===== src/rtl/uart_word_rx_pkg.sv =====
// uart_word_rx_pkg: receiver FSM states and UART word constants shared with the 32-bit transmitter
package uart_word_rx_pkg;
    typedef enum logic [2:0] {IDLE, START, DATA, STOP, WAIT_HIGH} rx_state_t;
    localparam int UART_BYTES_PER_WORD = 4;
    localparam int DEFAULT_CLKS_PER_BIT = 868;
endpackage


===== src/rtl/uart_word_rx_if.sv =====
// uart_word_rx_if: serial input, word-size select and assembled-word outputs of the word receiver
interface uart_word_rx_if;
    logic        rx;
    logic        one_byte;
    logic [31:0] data_out;
    logic        data_end;
    logic        frame_err;
    modport master (output rx, one_byte, input data_out, data_end, frame_err);
    modport slave  (input rx, one_byte, output data_out, data_end, frame_err);
endinterface


===== src/rtl/uart_word_rx_sync.sv =====
// uart_rx_sync: 2-flop synchronizer for the rx pin, resets to the idle-high line level
module uart_rx_sync (
    input  logic clk,
    input  logic reset,
    input  logic d,
    output logic q
);
    logic meta;
    always_ff @(posedge clk or negedge reset) begin
        if (!reset) begin
            meta <= 1'b1;
            q    <= 1'b1;
        end else begin
            meta <= d;
            q    <= meta;
        end
    end
endmodule


===== src/rtl/uart_word_rx.sv =====
// uart_word_rx: 8N1 UART receiver assembling 1 or 4 LSB-first bytes into a little-endian 32-bit word.
// Optional inter-byte timeout when RX_TIMEOUT_EN is defined.
import uart_word_rx_pkg::*;
module uart_word_rx #(
    parameter int CLKS_PER_BIT = DEFAULT_CLKS_PER_BIT,
    parameter int TIMEOUT_BITS = 20
) (
    input  logic            clk,
    input  logic            reset,
    uart_word_rx_if.slave   bus
);
    localparam int BW = $clog2(CLKS_PER_BIT);
    localparam logic [BW-1:0] HALF = BW'(CLKS_PER_BIT / 2 - 1);
    localparam logic [BW-1:0] LAST = BW'(CLKS_PER_BIT - 1);
    rx_state_t   state;
    logic        rx_s;
    logic [BW-1:0] baud_cnt;
    logic [2:0]  bit_idx;
    logic [1:0]  byte_idx;
    logic        word_mode;
    logic [7:0]  byte_sr;
    logic [31:0] word_sr, word_nx, data_out;
    logic        data_end, frame_err;
`ifdef RX_TIMEOUT_EN
    localparam int GW = $clog2(TIMEOUT_BITS + 1);
    localparam logic [GW-1:0] GAP_LAST = GW'(TIMEOUT_BITS - 1);
    logic [GW-1:0] gap_cnt;
`endif
    uart_rx_sync u_sync (.clk(clk), .reset(reset), .d(bus.rx), .q(rx_s));
    always_comb begin
        word_nx = word_sr;
        word_nx[8*byte_idx +: 8] = byte_sr;
    end
    always_ff @(posedge clk or negedge reset) begin
        if (!reset) begin
            state     <= IDLE;
            baud_cnt  <= '0;
            bit_idx   <= '0;
            byte_idx  <= '0;
            word_mode <= 1'b0;
            byte_sr   <= '0;
            word_sr   <= '0;
            data_out  <= '0;
            data_end  <= 1'b0;
            frame_err <= 1'b0;
`ifdef RX_TIMEOUT_EN
            gap_cnt   <= '0;
`endif
        end else begin
            data_end  <= 1'b0;
            frame_err <= 1'b0;
            case (state)
                IDLE: begin
                    if (!rx_s) begin
                        state    <= START;
                        baud_cnt <= '0;
                        if (byte_idx == 2'd0) word_mode <= bus.one_byte;
`ifdef RX_TIMEOUT_EN
                        gap_cnt  <= '0;
`endif
                    end
`ifdef RX_TIMEOUT_EN
                    // idle bit-times are only counted while a partial word is pending
                    else if (byte_idx != 2'd0) begin
                        baud_cnt <= (baud_cnt == LAST) ? '0 : baud_cnt + 1'b1;
                        if (baud_cnt == LAST) begin
                            gap_cnt <= (gap_cnt == GAP_LAST) ? '0 : gap_cnt + 1'b1;
                            if (gap_cnt == GAP_LAST) begin
                                frame_err <= 1'b1;
                                byte_idx  <= '0;
                                word_sr   <= '0;
                            end
                        end
                    end
`endif
                end
                START: begin
                    baud_cnt <= baud_cnt + 1'b1;
                    if (baud_cnt == HALF) begin
                        state    <= rx_s ? IDLE : DATA;
                        baud_cnt <= '0;
                        bit_idx  <= '0;
                    end
                end
                DATA: begin
                    baud_cnt <= baud_cnt + 1'b1;
                    if (baud_cnt == LAST) begin
                        baud_cnt <= '0;
                        byte_sr  <= {rx_s, byte_sr[7:1]};
                        bit_idx  <= bit_idx + 1'b1;
                        if (bit_idx == 3'd7) state <= STOP;
                    end
                end
                STOP: begin
                    baud_cnt <= baud_cnt + 1'b1;
                    if (baud_cnt == LAST) begin
                        baud_cnt <= '0;
                        if (rx_s) begin
                            state <= IDLE;
                            if (word_mode || byte_idx == 2'd3) begin
                                data_out <= word_mode ? {24'h0, byte_sr} : word_nx;
                                data_end <= 1'b1;
                                byte_idx <= '0;
                                word_sr  <= '0;
                            end else begin
                                byte_idx <= byte_idx + 1'b1;
                                word_sr  <= word_nx;
                            end
                        end else begin
                            state     <= WAIT_HIGH;
                            frame_err <= 1'b1;
                            byte_idx  <= '0;
                            word_sr   <= '0;
                        end
                    end
                end
                WAIT_HIGH: state <= rx_s ? IDLE : WAIT_HIGH;
                default: state <= IDLE;
            endcase
        end
    end
    assign bus.data_out  = data_out;
    assign bus.data_end  = data_end;
    assign bus.frame_err = frame_err;
endmodule

===== src/flat_wrapper.sv =====
// flat-port wrapper written by rule: the top's interface ports become plain ports
module uart_word_rx_flat 
#(
    parameter int CLKS_PER_BIT = DEFAULT_CLKS_PER_BIT,
    parameter int TIMEOUT_BITS = 20
)
  (clk, reset, bus_rx, bus_one_byte, bus_data_out, bus_data_end, bus_frame_err);
  uart_word_rx_if bus_i ();
  input  logic clk;
  input  logic reset;
  input wire logic [$bits(bus_i.rx)-1:0] bus_rx;
  input wire logic [$bits(bus_i.one_byte)-1:0] bus_one_byte;
  output wire logic [$bits(bus_i.data_out)-1:0] bus_data_out;
  output wire logic [$bits(bus_i.data_end)-1:0] bus_data_end;
  output wire logic [$bits(bus_i.frame_err)-1:0] bus_frame_err;
  assign bus_i.rx = bus_rx;
  assign bus_i.one_byte = bus_one_byte;
  assign bus_data_out = bus_i.data_out;
  assign bus_data_end = bus_i.data_end;
  assign bus_frame_err = bus_i.frame_err;
  uart_word_rx #(.CLKS_PER_BIT(CLKS_PER_BIT), .TIMEOUT_BITS(TIMEOUT_BITS)) u_core (.clk(clk), .reset(reset), .bus(bus_i));
endmodule

===== config.mk =====
export PLATFORM = asap7
export DESIGN_NAME = uart_word_rx_flat
export DESIGN_NICKNAME = d
export VERILOG_FILES = /design/src/rtl/uart_word_rx_pkg.sv /design/src/rtl/uart_word_rx_if.sv /design/src/rtl/uart_word_rx_sync.sv /design/src/rtl/uart_word_rx.sv /design/src/flat_wrapper.sv
export SDC_FILE = /design/constraint.sdc
export NUM_CORES = 1
export LEC_CHECK = 0
export BUFFER_PORTS_ARGS = -buffer_cell BUFx3_ASAP7_75t_R
export CAP_MARGIN = 10
export CELL_PAD_IN_SITES_DETAIL_PLACEMENT = 1
export CELL_PAD_IN_SITES_GLOBAL_PLACEMENT = 2
export CORE_MARGIN = 1
export CORE_UTILIZATION = 40
export CORNER = BC
export CTS_CLUSTER_SIZE = 10
export DETAILED_ROUTE_END_ITERATION = 8
export PLACE_DENSITY_LB_ADDON = 0.1
export SYNTH_ARGS = -nofsm -noshare
export SYNTH_HDL_FRONTEND = slang
export SYNTH_SLANG_ARGS = --single-unit

===== constraint.sdc =====
# times in ps, capacitances in fF
create_clock -name clk -period 255 [get_ports clk]
set_input_delay 38.25 -clock clk [delete_from_list [all_inputs] [get_ports clk]]
set_output_delay 38.25 -clock clk [all_outputs]
set_load 5 [all_outputs]

==> results.json, run 1 <==
{
  "syn_area_um2": 59.5,
  "dp_slack_ps": 21.2,
  "die_y_um": 14.2,
  "cts_root_buffer": "BUFx4",
  "nFillCells": 923,
  "die_area_um2": 201,
  "cellPowerDensity_nw_per_um2": 9460,
  "setup-tns-final_ps": 0,
  "tritoncts_num_sinks": 87,
  "cts_buffers": 9,
  "grt_usage_pct": 7.35,
  "setup_viol": 0,
  "critPathSlowestCell": "OR4x1",
  "cpPeakStageDelay_ps": 59,
  "fin_crit_sh_pct": 93.4,
  "hold_viol": 0,
  "p_sw_share_pct": 30.2,
  "drc": 0,
  "grt_max_degree": 45,
  "crit_type": "flip-flop to flip-flop",
  "ant_nets": 0,
  "p_switching_uw": 200,
  "dr.pass1.iters": 3,
  "period_needed_ps": 238,
  "clkLatencyLatePin_ps": 49,
  "cp_top_family": "simple AND/OR/NAND/NOR gates",
  "rsz0062_at_grt": "no",
  "synth_area_leader_cell": "DFFASRHQNx1",
  "area_delta_synth_final_pct": 18.0,
  "combinationalPowerShare_pct": 4.8,
  "place_congestion": 0.506,
  "clkTransAtPathRegs_ps": 19,
  "cts-htree-levels": 3,
  "clock.fmax_mhz": 4200,
  "drv_cap": 0,
  "grt_pass1_vias": 3528,
  "ff2ff_setup_slack_ps": 17,
  "intPower_uw": 464,
  "ys_seq_area_share_pct": 55.5,
  "cts_buffer_depth": 2,
  "synth_area_per_cell_um2": 0.164,
  "ios": 38,
  "hpwl_um": 789,
  "worst_slack_ps": 16.8,
  "path_cells": "OR4x1 -> OR3x1 -> OR3x1 -> OR4x1 -> OAI22x1",
  "core_area_um2": 144,
  "yosysTopAreaCellShare_pct": 55.5,
  "fp.dieW_um": 14.2,
  "end_kind": "flip-flop",
  "power.share.sequential_pct": 43.3,
  "fin_nets": 489,
  "worstPathMaxFanout": 8,
  "initial_core_util_pct": 41.2,
  "synth_area_leaders": "DFFASRHQNx1 (55%), OAI22x1 (12%), AND3x1 (3.4%), INVx1 (3.4%), AOI21x1 (3.3%)",
  "tightest_slew_ps": 129,
  "routed-via-count": 3698,
  "wl_mm": 1.12,
  "slew_headroom_pct": 59.6,
  "cp-start-kind": "flip-flop",
  "finalClockSkew_ps": 3.32,
  "p_leak_uw": 0.0315,
  "holdCritPathClass": "primary input to asynchronous set/reset pin",
  "power_frac_clock_pct": 51.9,
  "status": "complete, no violations",
  "layout_common_cells": "DFFASRHQNx1 (87), TIEHIx1 (87), BUFx3 (50)",
  "ys_types": 27,
  "yosysWarnings": 1,
  "slew_violations": 0,
  "synthCells": 362,
  "cp_data_arrival_time_ps": 272,
  "worstPathBufferInverterCount": 0,
  "cts_tree": "built",
  "drt-initial-drc-count": 112,
  "critPathRequiredTime_ps": 289,
  "port_buffers": 37,
  "drive_gt1_share_pct": 22.2,
  "vdd_drop_max_v": 0.00353,
  "grt_pass1_wl_mm": 1.83,
  "avgRoutedWirePerCell_um": 1.93,
  "row_count": 44,
  "ys_ff_latch": 87,
  "overflow": 0,
  "viasPerCell": 6.40,
  "antennaDiodeCount": 0
}
synthesized netlist by cell type, drive strengths merged:
cell and instances:
OR5 7, OAI21 5, NOR3 3, DFFASRHQN 87, OR3 15, XNOR2 2
OAI22 49, OA21 3, AND2 21, TIEHI 1, OA211 1, AOI22 1
OR4 8, AND4 1, AOI21 17, XOR2 2, NAND2 16, BUF 32
NOR2 6, AO21 11, INV 46, AND3 23, OR2 5
routing by layer:
| layer | vias up | routed length [µm] | global-route usage (%) |
|---|---|---|---|
| M1 | 1387 | - | - |
| M4 | 31 | 70 | 1.72 |
| M3 | 140 | 561 | 14.8 |
| M6 | 0 | 0 | 0 |
| M7 | - | 0 | 0 |
| M2 | 2140 | 450 | 16.6 |
| M5 | 0 | 33 | 2.87 |
worst paths after layout:
kind	startpoint	end	depth (start not counted)
max	u_core.baud_cnt[5]	u_core.word_sr[4]	5
min	reset	u_core.bus.data_out[11]	2
max reg2reg	u_core.baud_cnt[5]	u_core.word_sr[4]	5
min reg2reg	u_core.u_sync.meta	u_core.u_sync.q	1
max in group asynchronous	reset	u_core.byte_idx[0]	3
min in group clk	bus_rx	u_core.u_sync.meta	3
flip-flops by register name (all words and copies together) (netlist names):
name,flops
u_core.bus.data_end,1
u_core.bus.data_out,32
u_core.u_sync.meta,1
u_core.word_sr,24
u_core.bus.frame_err,1
u_core.baud_cnt,10
u_core.u_sync.q,1
u_core.byte_idx,2
u_core.state,3
u_core.byte_sr,8
u_core.word_mode,1
u_core.bit_idx,3
stage by stage:
| step | total power [µW] | cells | utilization (%) | instance area [µm²] | hold slack (ps) |
|---|---|---|---|---|---|
| final | 664 | 578 | 48.6 | 70.2 | 5.98 |
| after global routing | 688 | 578 | 48.6 | 70.2 | 6.77 |
| after CTS | 669 | 577 | 48.6 | 70.1 | 1.27 |
| after detailed placement | 327 | 558 | 47.1 | 68.0 | 31.5 |
| after global placement | 327 | 558 | 47.1 | 68.0 | 31.1 |
| after floorplan | 313 | 448 | - | 63.2 | 12.5 |
cell families after synthesis:
| logic type | Yosys count | share of synthesized area, % |
|---|---|---|
| DFF | 87 | 55.5 |
| xor gates and xnor gates | 4 | 1.08 |
| and+or+nand+nor | 105 | 16.5 |
| other | 1 | 0.0736 |
| buffers and inverters | 78 | 7.99 |
| AOI/OAI and AO/OA | 87 | 18.9 |
final cells by class:
class | count | area, µm² | share of cell area (%)
Clock buffer | 15 | 1.78 | 2.53
Clock inverter | 1 | 0.102 | 0.145
Inverter | 46 | 2.01 | 2.87
Multi-Input combinational cell | 196 | 21.7 | 30.9
Sequential cell | 87 | 33.0 | 47.0
Tap cell | 88 | 2.57 | 3.66
Tie cell | 87 | 3.81 | 5.42
Timing Repair Buffer | 58 | 5.25 | 7.48
power by group through the flow:
stage	clock, µW	sequential [µW]	combinational, µW
2_1_floorplan	0	295	17.7
3_3_place_gp	0	297	30.4
3_5_place_dp	0	297	30.5
4_1_cts	350	288	31.5
5_1_grt	366	287	34.9
6_report	344	287	32.0
what timing repair did:
action,4_1_cts,5_1_grt
hold buffers,3,1
gates resized for setup,0,0
endpoints found under the hold margin,2,3
setup buffers,0,0
Note: power is estimated with default switching activity, not from simulation.
==> run 2, diff against run 1 <==
--- a/config.mk
+++ b/config.mk
@@ -10,7 +10,7 @@
 export CELL_PAD_IN_SITES_DETAIL_PLACEMENT = 1
 export CELL_PAD_IN_SITES_GLOBAL_PLACEMENT = 2
 export CORE_MARGIN = 1
-export CORE_UTILIZATION = 40
+export CORE_UTILIZATION = 42
 export CORNER = BC
 export CTS_CLUSTER_SIZE = 10
 export DETAILED_ROUTE_END_ITERATION = 8
==> constraint.sdc (replaced) <==
# times in ps, capacitances in fF
create_clock -name clk -period 235 [get_ports clk]
set_input_delay 35.25 -clock clk [delete_from_list [all_inputs] [get_ports clk]]
set_output_delay 35.25 -clock clk [all_outputs]
set_load 5 [all_outputs]
==> run 2 against run 1 <==
  * Critical endpoint is now u_core.word_sr[22]
  * Setup slack worse by 8.7 ps
  * Clock-buffer cell count down 4
  * Register-to-register slack worse by 9 ps
  * Sequential share of layout area down 0.46 points
  * Combinational power up 13%
  * Clock skew up 0.47 ps
  * Non-clock buffer count up 9
==> results.json, run 2 (synthesis gave the netlist of run 1 again) <==
{
  "worstPathMaxFanout": 8,
  "antennaDiodeCount": 0,
  "drive_gt1_share_pct": 23.6,
  "cts_buffer_depth": 2,
  "die_area_um2": 193,
  "rsz0062_at_grt": "no",
  "ios": 38,
  "top_regs": "u_core.bus.data_out: 32 flops, u_core.word_sr: 24 flops, u_core.baud_cnt: 10 flops",
  "worst_slack_ps": 8.14,
  "holdCritPathClass": "primary input to flip-flop",
  "ff2ff_setup_slack_ps": 8,
  "finalNonFillerCells": 585,
  "clock.fmax_mhz": 4410,
  "cts-htree-levels": 3,
  "grt_max_degree": 41,
  "setup_viol": 0,
  "cp_data_arrival_time_ps": 262,
  "drc": 0,
  "cts-hold-fix-buffers": 6,
  "final_core_util_pct": 51.6,
  "fp.dieW_um": 13.9,
  "tritoncts_num_sinks": 87,
  "drv_cap": 0,
  "cts_tree": "built",
  "hpwl_um": 826,
  "layout_common_cells": "DFFASRHQNx1 (87), TIEHIx1 (87), BUFx3 (58)",
  "grt_pass1_vias": 3525,
  "grt_usage_pct": 7.65,
  "slew_violations": 0,
  "dp_cells": 563,
  "cellPowerDensity_nw_per_um2": 9890,
  "cts_root_buffer": "BUFx4",
  "period_needed_ps": 227,
  "initial_core_util_pct": 43.3,
  "hold_start": "bus_rx",
  "ant_nets": 0,
  "overflow": 0,
  "vdd_drop_max_v": 0.00389,
  "slew_headroom_pct": 75.8,
  "critPathRequiredTime_ps": 271,
  "place_congestion": 0.520,
  "holdPathEnd": "u_core.u_sync.meta",
  "finalClockSkew_ps": 3.79,
  "grt_pass1_wl_mm": 1.86,
  "drt-initial-drc-count": 91,
  "cts_buffers": 9,
  "regMostFlops": "u_core.bus.data_out",
  "row_count": 43,
  "tightest_slew_ps": 77.3,
  "reg2reg_depth": 6,
  "clkLatencyLatePin_ps": 50,
  "area_delta_synth_final_pct": 19.2,
  "whs_path_depth": 3,
  "crit_start": "u_core.baud_cnt[5]",
  "fin_hold_ws_ps": 4.97,
  "cp-start-kind": "flip-flop",
  "dr.pass1.iters": 3,
  "p_leak_uw": 0.0322,
  "die_y_um": 13.9,
  "avgRoutedWirePerCell_um": 1.95,
  "fin_nets": 498,
  "largest_reg_flops": 32,
  "viasPerCell": 6.36,
  "clkTransAtPathRegs_ps": 21,
  "crit_type": "flip-flop to flip-flop",
  "status": "complete, no violations",
  "reg2reg_from": "u_core.baud_cnt[5]",
  "cts_setup_buffers": 0,
  "port_buffers": 37,
  "end_kind": "flip-flop",
  "post_cts_resized": 0,
  "wl_mm": 1.14,
  "fin_crit_sh_pct": 96.5,
  "routed-via-count": 3720,
  "dp_slack_ps": 13.1,
  "core_area_um2": 137,
  "worstReg2RegEnd": "u_core.word_sr[22]",
  "hold_viol": 0
}
-- run 2: cell count changes in the layout (fill, tap and decap cells not counted), sizes merged --
cell	previous run	this run
BUF	73	78
CKINVDC	0	1
INV	47	50
-- run 2: where the power goes --
part	switching, µW	internal [µW]
sequential	1.67	309
combinational	29.4	6.82
clock	208	145
total	239	462
-- run 2: metrics by stage --
| stage | area [µm²] | TNS [ps] | total power (µW) |
|---|---|---|---|
| floorplan | 63.3 | -60.4 | 340 |
| global placement | 68.5 | 0 | 355 |
| detailed placement | 68.5 | 0 | 355 |
| CTS | 70.9 | 0 | 705 |
| global route | 70.9 | 0 | 726 |
| finish | 70.9 | 0 | 701 |
-- run 2: how the worst max path moves through the flow --
stage	to	slack, ps	cells after the start
after floorplan	u_core.word_sr[16]	-7	9
after global placement	u_core.word_sr[22]	16	6
after detailed placement	u_core.word_sr[22]	13	6
after CTS	u_core.word_sr[22]	9	6
after global routing	u_core.bus.data_out[0]	3	6
final	u_core.word_sr[22]	8	6
-- run 2: worst max-delay path: stages, from the launching register on --
cell         delay (ps)
DFFASRHQNx1          45
OR4x1                35
OR3x1                28
OR3x1                31
OR5x1                35
BUFx3                22
OAI22x1              13
-- run 2: final cells by class --
| class | count | area, µm² |
|---|---|---|
| tie | 87 | 3.81 |
| timing repair buffer | 67 | 5.95 |
| clock buffer | 11 | 1.27 |
| clock inverter | 5 | 0.671 |
| tap | 86 | 2.51 |
| multi-input combinational | 196 | 21.7 |
| sequential | 87 | 33.0 |
| fill | 889 | 66.4 |
| inverter | 46 | 2.01 |
-- run 2: routing by layer --
metal,routed length (µm),up-vias,GRT usage (%)
M2,465,2170,17.7
M7,0,-,0
M1,-,1405,-
M4,56,27,1.60
M6,0,0,0
M5,32,0,2.91
M3,589,118,15.4
==> run 3, diff against run 2 <==
--- a/config.mk
+++ b/config.mk
@@ -14,7 +14,7 @@
 export CORNER = BC
 export CTS_CLUSTER_SIZE = 10
 export DETAILED_ROUTE_END_ITERATION = 8
-export PLACE_DENSITY_LB_ADDON = 0.1
+export PLACE_DENSITY_LB_ADDON = 0.08
 export SYNTH_ARGS = -nofsm -noshare
 export SYNTH_HDL_FRONTEND = slang
 export SYNTH_SLANG_ARGS = --single-unit
==> run 3 against run 2 <==
  * Flip-flop and latch count stayed put
  * Via count up 2.6%
  * First-iteration DRC count shrank 19%
  * Non-clock buffer count down 5
  * Clock power decreased by 7.1%
  * Clock skew down 0.59 ps
  * Final area is 1.1% lower
  * Combinational power down 4%
  * Cell count decreased by 0.85%
==> results.json, run 3 (synthesis gave the netlist of run 1 again) <==
{
  "overflow": 0,
  "rsz0062_at_grt": "no",
  "cts_tree": "built",
  "dp_slack_ps": 11.3,
  "cts_buffer_depth": 2,
  "drive_gt1_share_pct": 22.9,
  "grt_most_used_layer": "M2",
  "period_needed_ps": 228,
  "finalNonFillerCells": 580,
  "vdd_drop_max_v": 0.00368,
  "wl_mm": 1.12,
  "drc": 0,
  "largest_reg_flops": 32,
  "die_area_um2": 193,
  "die_y_um": 13.9,
  "regMostFlops": "u_core.bus.data_out",
  "dr.pass1.iters": 3,
  "cts-htree-levels": 3,
  "m4_length_um": 69,
  "clkTransAtPathRegs_ps": 19,
  "hpwl_um": 799,
  "place_congestion": 0.506,
  "worstPathMaxFanout": 8,
  "multi_input_area_um2": 21.7,
  "drt-initial-drc-count": 74,
  "cp-start-kind": "flip-flop",
  "avgRoutedWirePerCell_um": 1.93,
  "grt_max_degree": 38,
  "ff2ff_setup_slack_ps": 7,
  "initial_core_util_pct": 43.3,
  "drv_cap": 0,
  "use_m4_pct": 1.66,
  "cellPowerDensity_nw_per_um2": 9630,
  "area_delta_synth_final_pct": 17.9,
  "viasPerCell": 6.58,
  "top_regs": "u_core.bus.data_out: 32 flops, u_core.word_sr: 24 flops, u_core.baud_cnt: 10 flops",
  "setup_viol": 0,
  "tightest_slew_ps": 100,
  "dp_cells": 560,
  "critPathRequiredTime_ps": 270,
  "finalClockSkew_ps": 3.20,
  "clock.fmax_mhz": 4380,
  "ant_nets": 0,
  "m3_usage_pct": 15.6,
  "m2_length_um": 434,
  "wl_m3_um": 581,
  "antennaDiodeCount": 0,
  "nFillCells": 911,
  "routed-via-count": 3815,
  "use_m2_pct": 16.5,
  "port_buffers": 37,
  "p_leak_uw": 0.0315,
  "fin_hold_ws_ps": 4.63,
  "cts_root_buffer": "BUFx4",
  "status": "complete, no violations",
  "cts_setup_buffers": 0,
  "grt_pass1_vias": 3627,
  "tritoncts_num_sinks": 87,
  "end_kind": "flip-flop",
  "fin_crit_sh_pct": 97.2,
  "hold_viol": 0,
  "setup-tns-final_ps": 0,
  "clkLatencyLatePin_ps": 49,
  "slew_violations": 0,
  "grt_pass1_wl_mm": 1.83,
  "grt_usage_pct": 7.49,
  "fp.dieW_um": 13.9,
  "cp_data_arrival_time_ps": 263,
  "core_area_um2": 137,
  "crit_type": "flip-flop to flip-flop",
  "layout_common_cells": "DFFASRHQNx1 (87), TIEHIx1 (87), BUFx3 (55)",
  "fin_nets": 493,
  "worst_slack_ps": 6.69,
  "cts_buffers": 9,
  "slew_headroom_pct": 68.7,
  "row_count": 43,
  "holdCritPathClass": "primary input to asynchronous set/reset pin",
  "ios": 38,
  "register_area_um2": 33.0
}
[run 3: cell types whose count changed in the layout (fill, tap and decap cells not counted), sizes merged]
| cell | delta |
|---|---|
| CKINVDC | -1 |
| BUF | -4 |
[run 3: routing by layer]
metal	vias to the layer above	share of wire (%)
M7	-	0
M6	0	0
M5	0	3.0
M4	33	6.2
M3	164	52
M2	2223	39
M1	1395	-
[run 3: per-stage QoR]
step | cell area [µm²] | total power, µW | utilization (%)
2_1_floorplan | 63.3 | 340 | -
3_3_place_gp | 68.2 | 354 | 49.7
3_5_place_dp | 68.2 | 355 | 49.7
4_1_cts | 70.1 | 681 | 51.1
5_1_grt | 70.1 | 700 | 51.1
6_report | 70.1 | 675 | 51.1
[run 3: area by class of cell]
cell class                      instances  share of cell area (%)
Sequential cell                        87                    47.0
Multi-Input combinational cell        196                    30.9
Tie cell                               87                    5.43
Timing Repair Buffer                   62                    7.90
Tap cell                               86                    3.58
Clock inverter                          4                   0.499
Inverter                               46                    2.87
Clock buffer                           12                    1.77
[run 3: worst max-delay path, stage by stage, from the launching register on]
cell and delay (ps):
DFFASRHQNx1 49, OR4x1 36, OR3x1 25, OR3x1 30
OR5x1 36, BUFx3 23, OAI22x1 13
[run 3: timing repair]
item,4_1_cts,5_1_grt
resized for setup,0,0
hold endpoints to repair,35,0
setup endpoints to repair,0,0
hold buffers,4,0
[run 3: final timing paths]
path,end,start,cells after the start
worst max register to register,u_core.word_sr[17],u_core.baud_cnt[6],6
worst min-delay path,u_core.bus.frame_err,reset,2
worst min register to register,u_core.u_sync.q,u_core.u_sync.meta,1
worst max-delay path,u_core.word_sr[17],u_core.baud_cnt[6],6
min in group clk,u_core.u_sync.meta,bus_rx,3
max in group asynchronous,u_core.word_sr[3],reset,3
[run 3: where the power goes]
part | switching, µW | internal [µW]
sequential | 2.04 | 310
clock | 196 | 132
combinational | 28.7 | 5.90
total | 227 | 448
